<file path="src/rtl/imu_i2c_pkg.sv">
// Shared encodings, ADXL345 register map, sequencer states and step-list bounds
// for the accelerometer poll sequencer and its command ROM.
package imu_i2c_pkg;

    localparam logic [1:0] OP_START = 2'd0;
    localparam logic [1:0] OP_WRITE = 2'd1;
    localparam logic [1:0] OP_READ  = 2'd2;
    localparam logic [1:0] OP_STOP  = 2'd3;

    localparam logic [7:0] REG_DATA_FORMAT = 8'h31;
    localparam logic [7:0] REG_POWER_CTL   = 8'h2D;
    localparam logic [7:0] REG_DATAX0      = 8'h32;

    // Step indices: INIT is two 5-command writes, POLL is a 12-command burst read
    localparam logic [3:0] INIT_LAST_STEP = 4'd9;
    localparam logic [3:0] POLL_RD_FIRST  = 4'd5;
    localparam logic [3:0] POLL_RD_LAST   = 4'd10;
    localparam logic [3:0] POLL_LAST_STEP = 4'd11;

    typedef enum logic [2:0] {
        ST_IDLE    = 3'd0,
        ST_INIT    = 3'd1,
        ST_WAIT    = 3'd2,
        ST_POLL    = 3'd3,
        ST_ABORT   = 3'd4,
        ST_PUBLISH = 3'd5
    } state_e;

    typedef enum logic {
        PH_INIT = 1'b0,
        PH_POLL = 1'b1
    } phase_e;

    function automatic logic [7:0] sat_inc8(input logic [7:0] v);
        return (v == 8'hFF) ? v : v + 8'd1;
    endfunction

endpackage

</file>
<file path="src/rtl/imu_cmd_rom.sv">
// Command ROM: maps (phase, step) to the I2C byte-engine command for that step,
// including the read NACK flag and the end-of-list marker.
module imu_cmd_rom
    import imu_i2c_pkg::*;
#(
    parameter logic [6:0] DEV_ADDR        = 7'h53,
    parameter logic [7:0] DATA_FORMAT_VAL = 8'h0B,
    parameter logic [7:0] POWER_CTL_VAL   = 8'h08
) (
    input  phase_e     phase_i,
    input  logic [3:0] step_i,
    output logic [1:0] op_o,
    output logic [7:0] wdata_o,
    output logic       nack_o,
    output logic       last_o
);

    localparam logic [7:0] ADDR_WR = {DEV_ADDR, 1'b0};
    localparam logic [7:0] ADDR_RD = {DEV_ADDR, 1'b1};

    // Table lookup; any out-of-range step decodes to a terminating STOP
    always_comb begin
        op_o    = OP_STOP;
        wdata_o = 8'h00;
        nack_o  = 1'b0;
        last_o  = 1'b1;
        if (phase_i == PH_INIT) begin
            case (step_i)
                4'd0, 4'd5: begin op_o = OP_START; last_o = 1'b0; end
                4'd1, 4'd6: begin op_o = OP_WRITE; wdata_o = ADDR_WR; last_o = 1'b0; end
                4'd2:       begin op_o = OP_WRITE; wdata_o = REG_DATA_FORMAT; last_o = 1'b0; end
                4'd3:       begin op_o = OP_WRITE; wdata_o = DATA_FORMAT_VAL; last_o = 1'b0; end
                4'd4:       begin op_o = OP_STOP; last_o = 1'b0; end
                4'd7:       begin op_o = OP_WRITE; wdata_o = REG_POWER_CTL; last_o = 1'b0; end
                4'd8:       begin op_o = OP_WRITE; wdata_o = POWER_CTL_VAL; last_o = 1'b0; end
                INIT_LAST_STEP: begin op_o = OP_STOP; last_o = 1'b1; end
                default:    begin op_o = OP_STOP; last_o = 1'b1; end
            endcase
        end else begin
            case (step_i)
                4'd0, 4'd3: begin op_o = OP_START; last_o = 1'b0; end
                4'd1:       begin op_o = OP_WRITE; wdata_o = ADDR_WR; last_o = 1'b0; end
                4'd2:       begin op_o = OP_WRITE; wdata_o = REG_DATAX0; last_o = 1'b0; end
                4'd4:       begin op_o = OP_WRITE; wdata_o = ADDR_RD; last_o = 1'b0; end
                4'd6, 4'd7, 4'd8, 4'd9, POLL_RD_FIRST: begin op_o = OP_READ; last_o = 1'b0; end
                POLL_RD_LAST:   begin op_o = OP_READ; nack_o = 1'b1; last_o = 1'b0; end
                POLL_LAST_STEP: begin op_o = OP_STOP; last_o = 1'b1; end
                default:    begin op_o = OP_STOP; last_o = 1'b1; end
            endcase
        end
    end

endmodule

</file>
<file path="src/rtl/imu_poll_sequencer.sv">
// ADXL345 bring-up and periodic burst-read sequencer driving a byte-level I2C
// engine; publishes X/Y/Z samples atomically and counts NACK aborts.
module imu_poll_sequencer
    import imu_i2c_pkg::*;
#(
    parameter int unsigned POLL_PERIOD     = 500000,
    parameter logic [7:0]  DATA_FORMAT_VAL = 8'h0B,
    parameter logic [7:0]  POWER_CTL_VAL   = 8'h08,
    parameter logic [6:0]  DEV_ADDR        = 7'h53
) (
    input  logic        CLOCK_50,
    input  logic        reset,
    output logic        cmd_valid,
    input  logic        cmd_ready,
    output logic [1:0]  cmd_op,
    output logic [7:0]  cmd_wdata,
    output logic        cmd_nack,
    input  logic        rsp_valid,
    input  logic [7:0]  rsp_rdata,
    input  logic        rsp_ack_err,
    output logic [11:0] AccelX,
    output logic [11:0] AccelY,
    output logic [11:0] AccelZ,
    output logic        sample_strobe,
    output logic        init_done,
    output logic [7:0]  err_cnt
);

    localparam int unsigned CNT_W = (POLL_PERIOD > 1) ? $clog2(POLL_PERIOD) : 1;
    localparam logic [CNT_W-1:0] CNT_LOAD = CNT_W'(POLL_PERIOD - 1);

    state_e           state_q;
    logic [3:0]       step_q;
    logic [2:0]       rd_idx_q;
    logic [5:0][7:0]  buf_q;
    logic [CNT_W-1:0] cnt_q;
    logic             cmd_valid_q;
    logic [1:0]       cmd_op_q;
    logic [7:0]       cmd_wdata_q;
    logic             cmd_nack_q;
    logic             cmd_last_q;
    logic [11:0]      accel_x_q;
    logic [11:0]      accel_y_q;
    logic [11:0]      accel_z_q;
    logic             strobe_q;
    logic             init_done_q;
    logic [7:0]       err_cnt_q;

    phase_e     rom_phase_s;
    logic [3:0] rom_step_s;
    logic [1:0] rom_op_s;
    logic [7:0] rom_wdata_s;
    logic       rom_nack_s;
    logic       rom_last_s;
    logic [7:0] err_cnt_d;
    logic       rsp_take_s;
    logic       nack_err_s;

    // ROM address points at the command to load on the next transition
    always_comb begin
        rom_phase_s = PH_INIT;
        rom_step_s  = 4'd0;
        err_cnt_d   = sat_inc8(err_cnt_q);
        // a response only counts once the outstanding command has been accepted
        rsp_take_s  = rsp_valid && !cmd_valid_q;
        nack_err_s  = (cmd_op_q == OP_WRITE) && rsp_ack_err;
        case (state_q)
            ST_INIT: begin rom_phase_s = PH_INIT; rom_step_s = step_q + 4'd1; end
            ST_POLL: begin rom_phase_s = PH_POLL; rom_step_s = step_q + 4'd1; end
            ST_WAIT: begin rom_phase_s = init_done_q ? PH_POLL : PH_INIT; rom_step_s = 4'd0; end
            default: begin rom_phase_s = PH_INIT; rom_step_s = 4'd0; end
        endcase
    end

    imu_cmd_rom #(
        .DEV_ADDR        (DEV_ADDR),
        .DATA_FORMAT_VAL (DATA_FORMAT_VAL),
        .POWER_CTL_VAL   (POWER_CTL_VAL)
    ) u_rom (
        .phase_i (rom_phase_s),
        .step_i  (rom_step_s),
        .op_o    (rom_op_s),
        .wdata_o (rom_wdata_s),
        .nack_o  (rom_nack_s),
        .last_o  (rom_last_s)
    );

    // Sequencer FSM with registered command and sample outputs
    always_ff @(posedge CLOCK_50) begin
        if (reset) begin
            state_q     <= ST_IDLE;
            step_q      <= 4'd0;
            rd_idx_q    <= 3'd0;
            buf_q       <= '0;
            cnt_q       <= '0;
            cmd_valid_q <= 1'b0;
            cmd_op_q    <= 2'd0;
            cmd_wdata_q <= 8'h00;
            cmd_nack_q  <= 1'b0;
            cmd_last_q  <= 1'b0;
            accel_x_q   <= 12'h000;
            accel_y_q   <= 12'h000;
            accel_z_q   <= 12'h000;
            strobe_q    <= 1'b0;
            init_done_q <= 1'b0;
            err_cnt_q   <= 8'h00;
        end else begin
            strobe_q <= 1'b0;
            if (cmd_valid_q && cmd_ready) begin
                cmd_valid_q <= 1'b0;
            end
            case (state_q)
                ST_IDLE: begin
                    state_q     <= ST_INIT;
                    step_q      <= 4'd0;
                    cmd_valid_q <= 1'b1;
                    cmd_op_q    <= rom_op_s;
                    cmd_wdata_q <= rom_wdata_s;
                    cmd_nack_q  <= rom_nack_s;
                    cmd_last_q  <= rom_last_s;
                end
                ST_INIT, ST_POLL: begin
                    if (rsp_take_s) begin
                        if (nack_err_s) begin
                            err_cnt_q   <= err_cnt_d;
                            state_q     <= ST_ABORT;
                            cmd_valid_q <= 1'b1;
                            cmd_op_q    <= OP_STOP;
                            cmd_wdata_q <= 8'h00;
                            cmd_nack_q  <= 1'b0;
                            cmd_last_q  <= 1'b1;
                            if (state_q == ST_INIT) begin
                                init_done_q <= 1'b0;
                            end
                        end else begin
                            if (cmd_op_q == OP_READ) begin
                                buf_q[rd_idx_q] <= rsp_rdata;
                                rd_idx_q        <= rd_idx_q + 3'd1;
                            end
                            if (cmd_last_q) begin
                                if (state_q == ST_INIT) begin
                                    init_done_q <= 1'b1;
                                    state_q     <= ST_WAIT;
                                    cnt_q       <= CNT_LOAD;
                                end else begin
                                    state_q <= ST_PUBLISH;
                                end
                            end else begin
                                step_q      <= step_q + 4'd1;
                                cmd_valid_q <= 1'b1;
                                cmd_op_q    <= rom_op_s;
                                cmd_wdata_q <= rom_wdata_s;
                                cmd_nack_q  <= rom_nack_s;
                                cmd_last_q  <= rom_last_s;
                            end
                        end
                    end
                end
                ST_ABORT: begin
                    if (rsp_take_s) begin
                        state_q <= ST_WAIT;
                        cnt_q   <= CNT_LOAD;
                    end
                end
                ST_WAIT: begin
                    if (cnt_q == '0) begin
                        state_q     <= init_done_q ? ST_POLL : ST_INIT;
                        step_q      <= 4'd0;
                        rd_idx_q    <= 3'd0;
                        cmd_valid_q <= 1'b1;
                        cmd_op_q    <= rom_op_s;
                        cmd_wdata_q <= rom_wdata_s;
                        cmd_nack_q  <= rom_nack_s;
                        cmd_last_q  <= rom_last_s;
                    end else begin
                        cnt_q <= cnt_q - 1'b1;
                    end
                end
                ST_PUBLISH: begin
                    accel_x_q <= {buf_q[1][3:0], buf_q[0]};
                    accel_y_q <= {buf_q[3][3:0], buf_q[2]};
                    accel_z_q <= {buf_q[5][3:0], buf_q[4]};
                    strobe_q  <= 1'b1;
                    state_q   <= ST_WAIT;
                    cnt_q     <= CNT_LOAD;
                end
                default: begin
                    state_q     <= ST_IDLE;
                    cmd_valid_q <= 1'b0;
                end
            endcase
        end
    end

    assign cmd_valid     = cmd_valid_q;
    assign cmd_op        = cmd_op_q;
    assign cmd_wdata     = cmd_wdata_q;
    assign cmd_nack      = cmd_nack_q;
    assign AccelX        = accel_x_q;
    assign AccelY        = accel_y_q;
    assign AccelZ        = accel_z_q;
    assign sample_strobe = strobe_q;
    assign init_done     = init_done_q;
    assign err_cnt       = err_cnt_q;

endmodule

</file>
<file path="config.mk">
export PLATFORM = ihp-sg13g2
export DESIGN_NAME = imu_poll_sequencer
export DESIGN_NICKNAME = d
export VERILOG_FILES = /design/src/rtl/imu_i2c_pkg.sv /design/src/rtl/imu_cmd_rom.sv /design/src/rtl/imu_poll_sequencer.sv
export SDC_FILE = /design/constraint.sdc
export NUM_CORES = 1
export LEC_CHECK = 0
export ABC_AREA = 1
export BUFFER_PORTS_ARGS = -buffer_cell sg13g2_buf_2
export CAP_MARGIN = 40
export CORE_ASPECT_RATIO = 1.4
export CORE_UTILIZATION = 45
export CTS_CLUSTER_DIAMETER = 100
export DETAILED_ROUTE_END_ITERATION = 12
export HOLD_SLACK_MARGIN = 0.08
export PLACE_DENSITY = 0.68
export SETUP_SLACK_MARGIN = 0.2
export SKIP_CTS_REPAIR_TIMING = 1
export SLEW_MARGIN = 20
export SYNTH_ARGS = -nofsm -noshare
export SYNTH_HDL_FRONTEND = slang
export SYNTH_HIERARCHICAL = 1
export SYNTH_SLANG_ARGS = --single-unit
</file>
<file path="constraint.sdc">
create_clock -name CLOCK_50 -period 1.8 [get_ports CLOCK_50]
set_input_delay 0.09 -clock CLOCK_50 [delete_from_list [all_inputs] [get_ports CLOCK_50]]
set_output_delay 0.09 -clock CLOCK_50 [all_outputs]
set_load 0.01 [all_outputs]
</file>
# Yosys cells after proc, flatten, opt, wreduce, memory -nomap -nowiden
# Index checks and enable logic that the tools add are counted.
# Widths: inputs -> output; s select.
# word_totals
reg_bits	136
inputBits	13
out_inout_bits	58
elab_cells	162
# op_classes
n_addsub	4
order_cmp	2
n_eq_ne	29
mux	73
bitwise	2
n_reduce_logical	31
# ops
operator	n
$mux 19	6
$pmux 19 s4	1
$bwmux 48	1
$mux 8	6
$pmux 8 s3	2
$pmux 8 s5	1
$mux 3	10
$demux 8 s3	1
$mux 1	24
$mux 4	5
$reduce_and 4->1	5
$logic_not 19->1	1
$sub 19x1->19 const B	1
$eq 4x3->1 const B	4
$pmux 3 s5	1
$eq 4x4->1 const B	3
$mux 2	6
$pmux 2 s3	2
$pmux 4 s3	1
$reduce_or 6->1	2
$reduce_or 11->1	1
$ne 2x2->1 const B	5
$reduce_and 5->1	2
$reduce_or 2->1	5
33 further kinds	45

# Depth between registers and ports, before layout
# Gate-level depths: netlist of run 1.
# logic_depth
word_depth	11
ltp_mapped	15

# By module
# The synthesis of run 1 kept the hierarchy.
# modules_own_cells
mod	instances	cells_each	area_each_um2	seq_area_each_um2
imu_poll_sequencer	1	680	10853.7	6074.6
imu_cmd_rom	1	48	428.2	0.0

# Least setup slack after synthesis of run 1
# Ideal clock, no wire load.
# synth_timing
path_kind	register to register
start	register cnt_q[0]
end	register cmd_wdata_q[0] (netlist: cmd_wdata[0])
arrival_time_ns	1.778
t_required_ns	1.681
setup_slack_ns	-0.097
path_stages_with_launch	15
path_buffers	2
period_less_slack_ns	1.897
cell_sequence	dfrbpq_1 > nor2_2 > nand4_1 > nor3_2 > nand3_1 > nor3_2 > nand3_1 > nor3_2 > nand3_1 > buf_4 > nand2_2 > nand4_1 > buf_4 > nand2b_2 > nor2b_2
# synth_between
elab_chain_cells	3
# synth_rtl
element	line_no	text
start, declared	imu_poll_sequencer.sv:36	logic [CNT_W-1:0] cnt_q;
start signal, assigned	imu_poll_sequencer.sv:176	cnt_q <= cnt_q - 1'b1;
$logic_not 19->1	imu_poll_sequencer.sv:166	if (cnt_q == '0) begin
$ne 2x2->1 (no line)	-	
$reduce_and 4->1 (no line)	-	
end signal, assigned	imu_poll_sequencer.sv:118	cmd_wdata_q <= rom_wdata_s;
end signal, assigned	imu_poll_sequencer.sv:152	cmd_wdata_q <= rom_wdata_s;
end signal, assigned	imu_poll_sequencer.sv:172	cmd_wdata_q <= rom_wdata_s;
end, declared	imu_poll_sequencer.sv:39	logic [7:0] cmd_wdata_q;
# Every way passes these cells.
# A chain may end at the register's enable or synchronous reset.

# Worst setup path after layout of run 1
# layout_timing
start	register cnt_q[0]
end	register cmd_wdata_q[7] (netlist: cmd_wdata[7])
# Same word-level chain as after synthesis.

==> metrics.txt, run 1 <==
placed standard-cell area about 0.013 mm^2; dpl ws -0.0147 ns; routed len/inst roughly 20 um; Starting Density between 40% and 50%; Synth Register Bits 124; largest net degree at the start of global routing 17; PD cells 712 mW/mm^2; hold_ws 0.134 ns; CTS tree built; Total Routing Usage GR under 10%; worst setup margin roughly 0.036 ns; Crit. End Element register; Fin Clk Skew between 0.009 and 0.01 ns; type of the worst setup path reg -> reg; crit start category register; Unique masters post-synth 34; filler-free cell count of the finished design between 1k and 1.5k; total die area around 0.038 mm^2; Fillers 1,304; routed wl Metal3 8570 um; H-tree Lvls 5; Setup TNS 0 ns; vias in the first global route between 5k and 6k; DRT Wirelength roughly 21,000 um; Metal4 WL approximately 750 um; crit-path leading delay family simple AND/OR/NAND/NOR gates; register area between 0.006 and 0.007 mm^2; CTS Buffer Depth 3; Area growth syn-to-layout 35.8%; MaxCap Viol Count 0; Metal2 Wirelength roughly 12,000 um; max-fanout violation count 1; Worst Tran Pin Value between 0.2 and 0.3 ns; Via density about 5.1; Max Slew Vio Count 0; Critical path buffers and inverters 3; GRT overflow 0; Final Cell Area around 0.015 mm^2; detailed router's first-iteration violation count 280; failing checks max-fanout violations; Clock Latency Late Sink 0.36 ns; Post-Syn Area roughly 0.011 mm^2; final hold vios 0; Pwr Total between 10 and 15 mW; post-route minimum period 1.76 ns; slowest library cell on the worst path dfrbpq_2; status finished with violations; synth warn 4; Post-Syn Instances about 730; final antenna-violating net count 0; tap cells 0; DP HPWL 15,400 um; worst hold path type in -> reg; Peak supply drop 0.0160 V; critical path fanouts, max 4; Rel. slew slack about nine tenths; total core area about 0.025 mm^2; Die Span X 169 um; setup violators final 0; port bufs 70; maximum clock rate between 0.5 and 0.6 GHz; slowest stage delay, CP about 0.18 ns; Sink Count ~120; root buffer cell buf_8; fin util a little over 60%; DRT Pass-1 Iters 4; CP Cell Sequence nor2_2, nand4_1, nor3_2, nand3_1, nor3_2, nand3_1, nor3_2, nand3_1, buf_4, nand2_2, nand4_1, buf_4, buf_8, nand2b_2, nand2_2, nor2_2; die extent in y ~220 um; DR vias 5,367; syn_area_per_cell between 15 and 20 um^2; RSZ-0062 raised after global routing true; row count 49; CP arrival 2.00 ns; io pins 71; CP Data Required Time approximately 2.0 ns; clock slew at reported path FFs about 0.02 ns; nets roughly 1.1k; initial antenna violation count 0; crit share post-route just under 100%; Placed Cells incl. Taps 960; # diodes 0; first-pass GRT wire length approximately 33,000 um; sequential element share of the synthesized area 53.8%; fraction of layout cells with a size suffix above 1 approximately 26%; Leak ~700 nW; Num CTS Buffers 49; Residual DRC 0; RD Place Congestion about 0.49; multi-input logic area 0.00454 mm^2
## cells in the mapped netlist, drive strengths merged
cell / instances / area, um^2
a21oi: 118 / 1120
xnor2: 2 / 29.0
nor4: 2 / 32.7
buf: 39 / 356
xor2: 2 / 29.0
nand2: 92 / 733
nand4: 7 / 76.2
tiehi: 1 / 7.26
nor3: 19 / 194
nor2: 72 / 577
dfrbpq: 124 / 6070
nand3b: 3 / 38.1
a221oi: 4 / 58.1
and2: 2 / 18.1
a21o: 2 / 25.4
nor2b: 10 / 105
tielo: 1 / 7.26
nand2b: 15 / 201
a22oi: 1 / 10.8
nand3: 27 / 245
o21ai: 88 / 798
inv: 97 / 546
## path summary, 6_finish.rpt
| path | to | depth (start not counted) | startpoint | slack (ns) |
|---|---|---|---|---|
| worst min-delay path | cmd_op[0]$_SDFFE_PP0P_ | 6 | rsp_ack_err | 0.13 |
| worst max-delay path | cmd_wdata[7]$_SDFFE_PP0P_ | 16 | cnt_q[0]$_SDFFE_PP0P_ | 0.04 |
| worst min register to register | AccelZ[2]$_SDFFE_PP0P_ | 2 | buf_q[34]$_SDFFE_PP0P_ | 0.28 |
| worst max register to register | cmd_wdata[7]$_SDFFE_PP0P_ | 16 | cnt_q[0]$_SDFFE_PP0P_ | 0.04 |
## cell type report
type / count / area share, %
clock buffers: 50 / 9.87
clock inverters: 4 / 0.142
inverters: 97 / 3.58
multi-input cells: 466 / 29.6
flip-flops and latches: 124 / 39.7
tie cells: 125 / 5.92
repair buffers: 178 / 11.2
## cell usage in the layout (no fill, tap or decap), drive strengths merged
cell,instances
dlygate4sd3,9
a21oi,118
nand4,7
a21o,2
a221oi,4
xor2,2
nand2,92
a22oi,1
nor2b,10
and2,2
tielo,1
o21ai,88
inv,101
xnor2,2
nor3,19
nand3,27
nand2b,15
nor2,72
buf,219
tiehi,124
nor4,2
nand3b,3
dfrbpq,124
## registers in the layout, indices dropped and copies added, names as in the netlist
signal / cells
AccelX: 12
AccelY: 12
AccelZ: 12
buf_q: 36
cmd_last_q: 1
cmd_nack: 1
cmd_op: 2
cmd_valid: 1
cmd_wdata: 8
cnt_q: 19
err_cnt: 8
init_done: 1
rd_idx_q: 3
sample_strobe: 1
state_q: 3
step_q: 4
## worst reg2reg max path: stages (launching register included)
cell and delay (ns):
dfrbpq_2 0.18, nor2_2 0.06, nand4_1 0.14, nor3_2 0.11
nand3_1 0.12, nor3_2 0.09, nand3_1 0.12, nor3_2 0.11
nand3_1 0.10, buf_4 0.10, nand2_2 0.05, nand4_1 0.11
buf_4 0.13, buf_8 0.09, nand2b_2 0.03, nand2_2 0.04
nor2_2 0.05
## cells by family after synthesis
family	share of synthesized area (%)
AND/OR/NAND/NOR	19.7
flip-flops	53.8
XOR/XNOR	0.515
other	0.129
AO/OA/AOI/OAI	17.8
buffers and inverters	7.99
## power breakdown
| part | switching (mW) | internal, mW | total, mW |
|---|---|---|---|
| clock network | 1.03 | 2.64 | 3.67 |
| logic | 1.51 | 1.28 | 2.80 |
| registers | 0.166 | 4.27 | 4.43 |
## routing by layer
metal	part of all wire (%)	GRT usage, %	vias up
Metal2	56	20.4	2259
Metal5	0	0	-
Metal4	3.6	0.0245	0
Metal3	41	11.0	115
Metal1	-	-	2993
Note: power is estimated with default switching activity, not from simulation.
==> run 2, diff against run 1 <==
- CTS_BUF_LIST: unset -> sg13g2_buf_4 sg13g2_buf_8
- CTS_CLUSTER_SIZE: unset -> 6
==> metrics.txt, run 2 (synthesis gave the netlist of run 1 again) <==
slowest stage delay, CP between 0.15 and 0.2 ns; fraction of layout cells with a size suffix above 1 roughly a quarter; Die Span X between 150 and 200 um; Biggest register buf_q; routed len/inst roughly 20 um; PD cells about 680 mW/mm^2; crit share post-route a little over nine tenths; clock slew at reported path FFs about 0.020 ns; largest net degree at the start of global routing 17; type of the worst setup path reg -> reg; port bufs 70; DRT Wirelength 20,900 um; CP arrival ~2 ns; Crit. End Element register; CP Data Required Time 1.97 ns; Num CTS Buffers between 40 and 50; total die area 0.0375 mm^2; status finished with violations; hold path endpoint cmd_valid$_SDFF_PP0_; io pins 71; detailed router's first-iteration violation count 240; biggest regs buf_q: 36 flops, cnt_q: 19 flops; min-delay src cmd_ready; Worst R2R End cmd_wdata[7]$_SDFFE_PP0P_; H-tree Lvls 5; Area growth syn-to-layout 32.9%; CTS Buffer Depth 3; # diodes 0; worst hold path type in -> reg; crit start category register; MaxCap Viol Count 0; Starting Density 45.6%; Clock Latency Late Sink around 0.30 ns; worst setup margin approximately 0.028 ns; die extent in y 222 um; Total Routing Usage GR 7.46%; Pwr Total a little over 10 mW; Rel. slew slack approximately 89%; Leak ~690 nW; Residual DRC 0; tap cells 0; CTS tree built; most frequent cells in the layout tiehi, dfrbpq_1, inv_1; Metal4 WL around 690 um; Metal2 Wirelength roughly 12,000 um; dpl ws -0.0147 ns; DP HPWL 15,400 um; row count 49; final hold vios 0; critical path fanouts, max 4; max reg flops 36; slowest library cell on the worst path dfrbpq_2; routed wl Metal3 about 8500 um; RR Startpoint cnt_q[0]$_SDFFE_PP0P_; nets ~1.1k; total core area between 0.02 and 0.025 mm^2; DR vias 5,401; RD Place Congestion between 0.4 and 0.5; Final Cell Area about 0.015 mm^2; DRT Pass-1 Iters 4; post-route minimum period between 1.5 and 2 ns; GRT overflow 0; vias in the first global route 5,325; Max Slew Vio Count 0; final antenna-violating net count 0; failing checks max-fanout violations; placed standard-cell area roughly 0.013 mm^2; maximum clock rate approximately 0.56 GHz; setup violators final 0; Sink Count about 120; initial antenna violation count 0; first-pass GRT wire length between 30,000 and 40,000 um; Via density slightly above 5; RSZ-0062 raised after global routing true; hold-critical path depth 5; Setup TNS 0 ns; reg-to-reg slack, setup 0.03 ns; root buffer cell buf_8; Fillers around 1.3k; max-fanout violation count 1; hold_ws 0.204 ns; Peak supply drop 0.0162 V; R2R cell count 16; Placed Cells incl. Taps 960; Fin Clk Skew a little over 0.007 ns; fin util about three fifths; most common cell after layout, fill and taps aside tiehi; Worst Tran Pin Value 0.273 ns; CP Cell Sequence nor2_2, nand4_1, nor3_2, nand3_1, nor3_2, nand3_1, nor3_2, nand3_1, buf_4, nand2_2, nand4_1, buf_4, buf_8, nand2b_2, nand2_2, nor2_2; filler-free cell count of the finished design ~1.0k
run 2: changes by cell type in the layout (fill, tap and decap cells not counted), moves of 2 or more:
cell     before  now
a21oi_2      27   29
nand2_1      46   44
buf_8        41   58
nand2_2      46   48
buf_1        79   76
buf_16       17    1
a21oi_1      91   89
run 2: critical path: cells and delay by family (launching register included):
kind                   cells  cell delay, ns
DFF                        1            0.18
and+or+nand+nor           13            1.13
buffers and inverters      3            0.33
run 2: area by class of cell:
type                       instances  area (um^2)  area share, %
timing repair buffer             177         1720           11.5
clock inverter                     5         27.2          0.181
inverter                          97          548           3.65
clock buffer                      49         1160           7.71
multi-input combinational        466         4560           30.4
tie                              125          907           6.05
sequential                       124         6080           40.5
run 2: how the worst max path moves through the flow:
stage	endpoint	cells past startpoint	startpoint	slack [ns]
final	cmd_wdata[7]$_SDFFE_PP0P_	16	cnt_q[0]$_SDFFE_PP0P_	0.03
after global routing	cmd_wdata[5]$_SDFFE_PP0P_	16	cnt_q[3]$_SDFFE_PP0P_	-0.12
after detailed placement	cmd_wdata[7]$_SDFFE_PP0P_	15	cnt_q[0]$_SDFFE_PP0P_	-0.01
after global placement	cmd_wdata[0]$_SDFFE_PP0P_	13	cnt_q[0]$_SDFFE_PP0P_	0.04
after floorplan	cmd_wdata[0]$_SDFFE_PP0P_	14	cnt_q[0]$_SDFFE_PP0P_	-0.09
after CTS	cmd_wdata[7]$_SDFFE_PP0P_	15	cnt_q[0]$_SDFFE_PP0P_	-0.04
run 2: layer usage:
| layer | vias to the layer above | share of wire, % | global-route usage [%] |
|---|---|---|---|
| Metal1 | 2993 | - | - |
| Metal2 | 2272 | 56 | 19.7 |
| Metal3 | 131 | 41 | 11.1 |
| Metal4 | 5 | 3.3 | 0.0245 |
| Metal5 | - | 0.096 | 0 |
run 2: power by group:
group / internal (mW) / total [mW] / switching (mW)
clock: 1.99 / 2.92 / 0.929
combinational: 1.32 / 2.86 / 1.54
sequential: 4.27 / 4.43 / 0.167
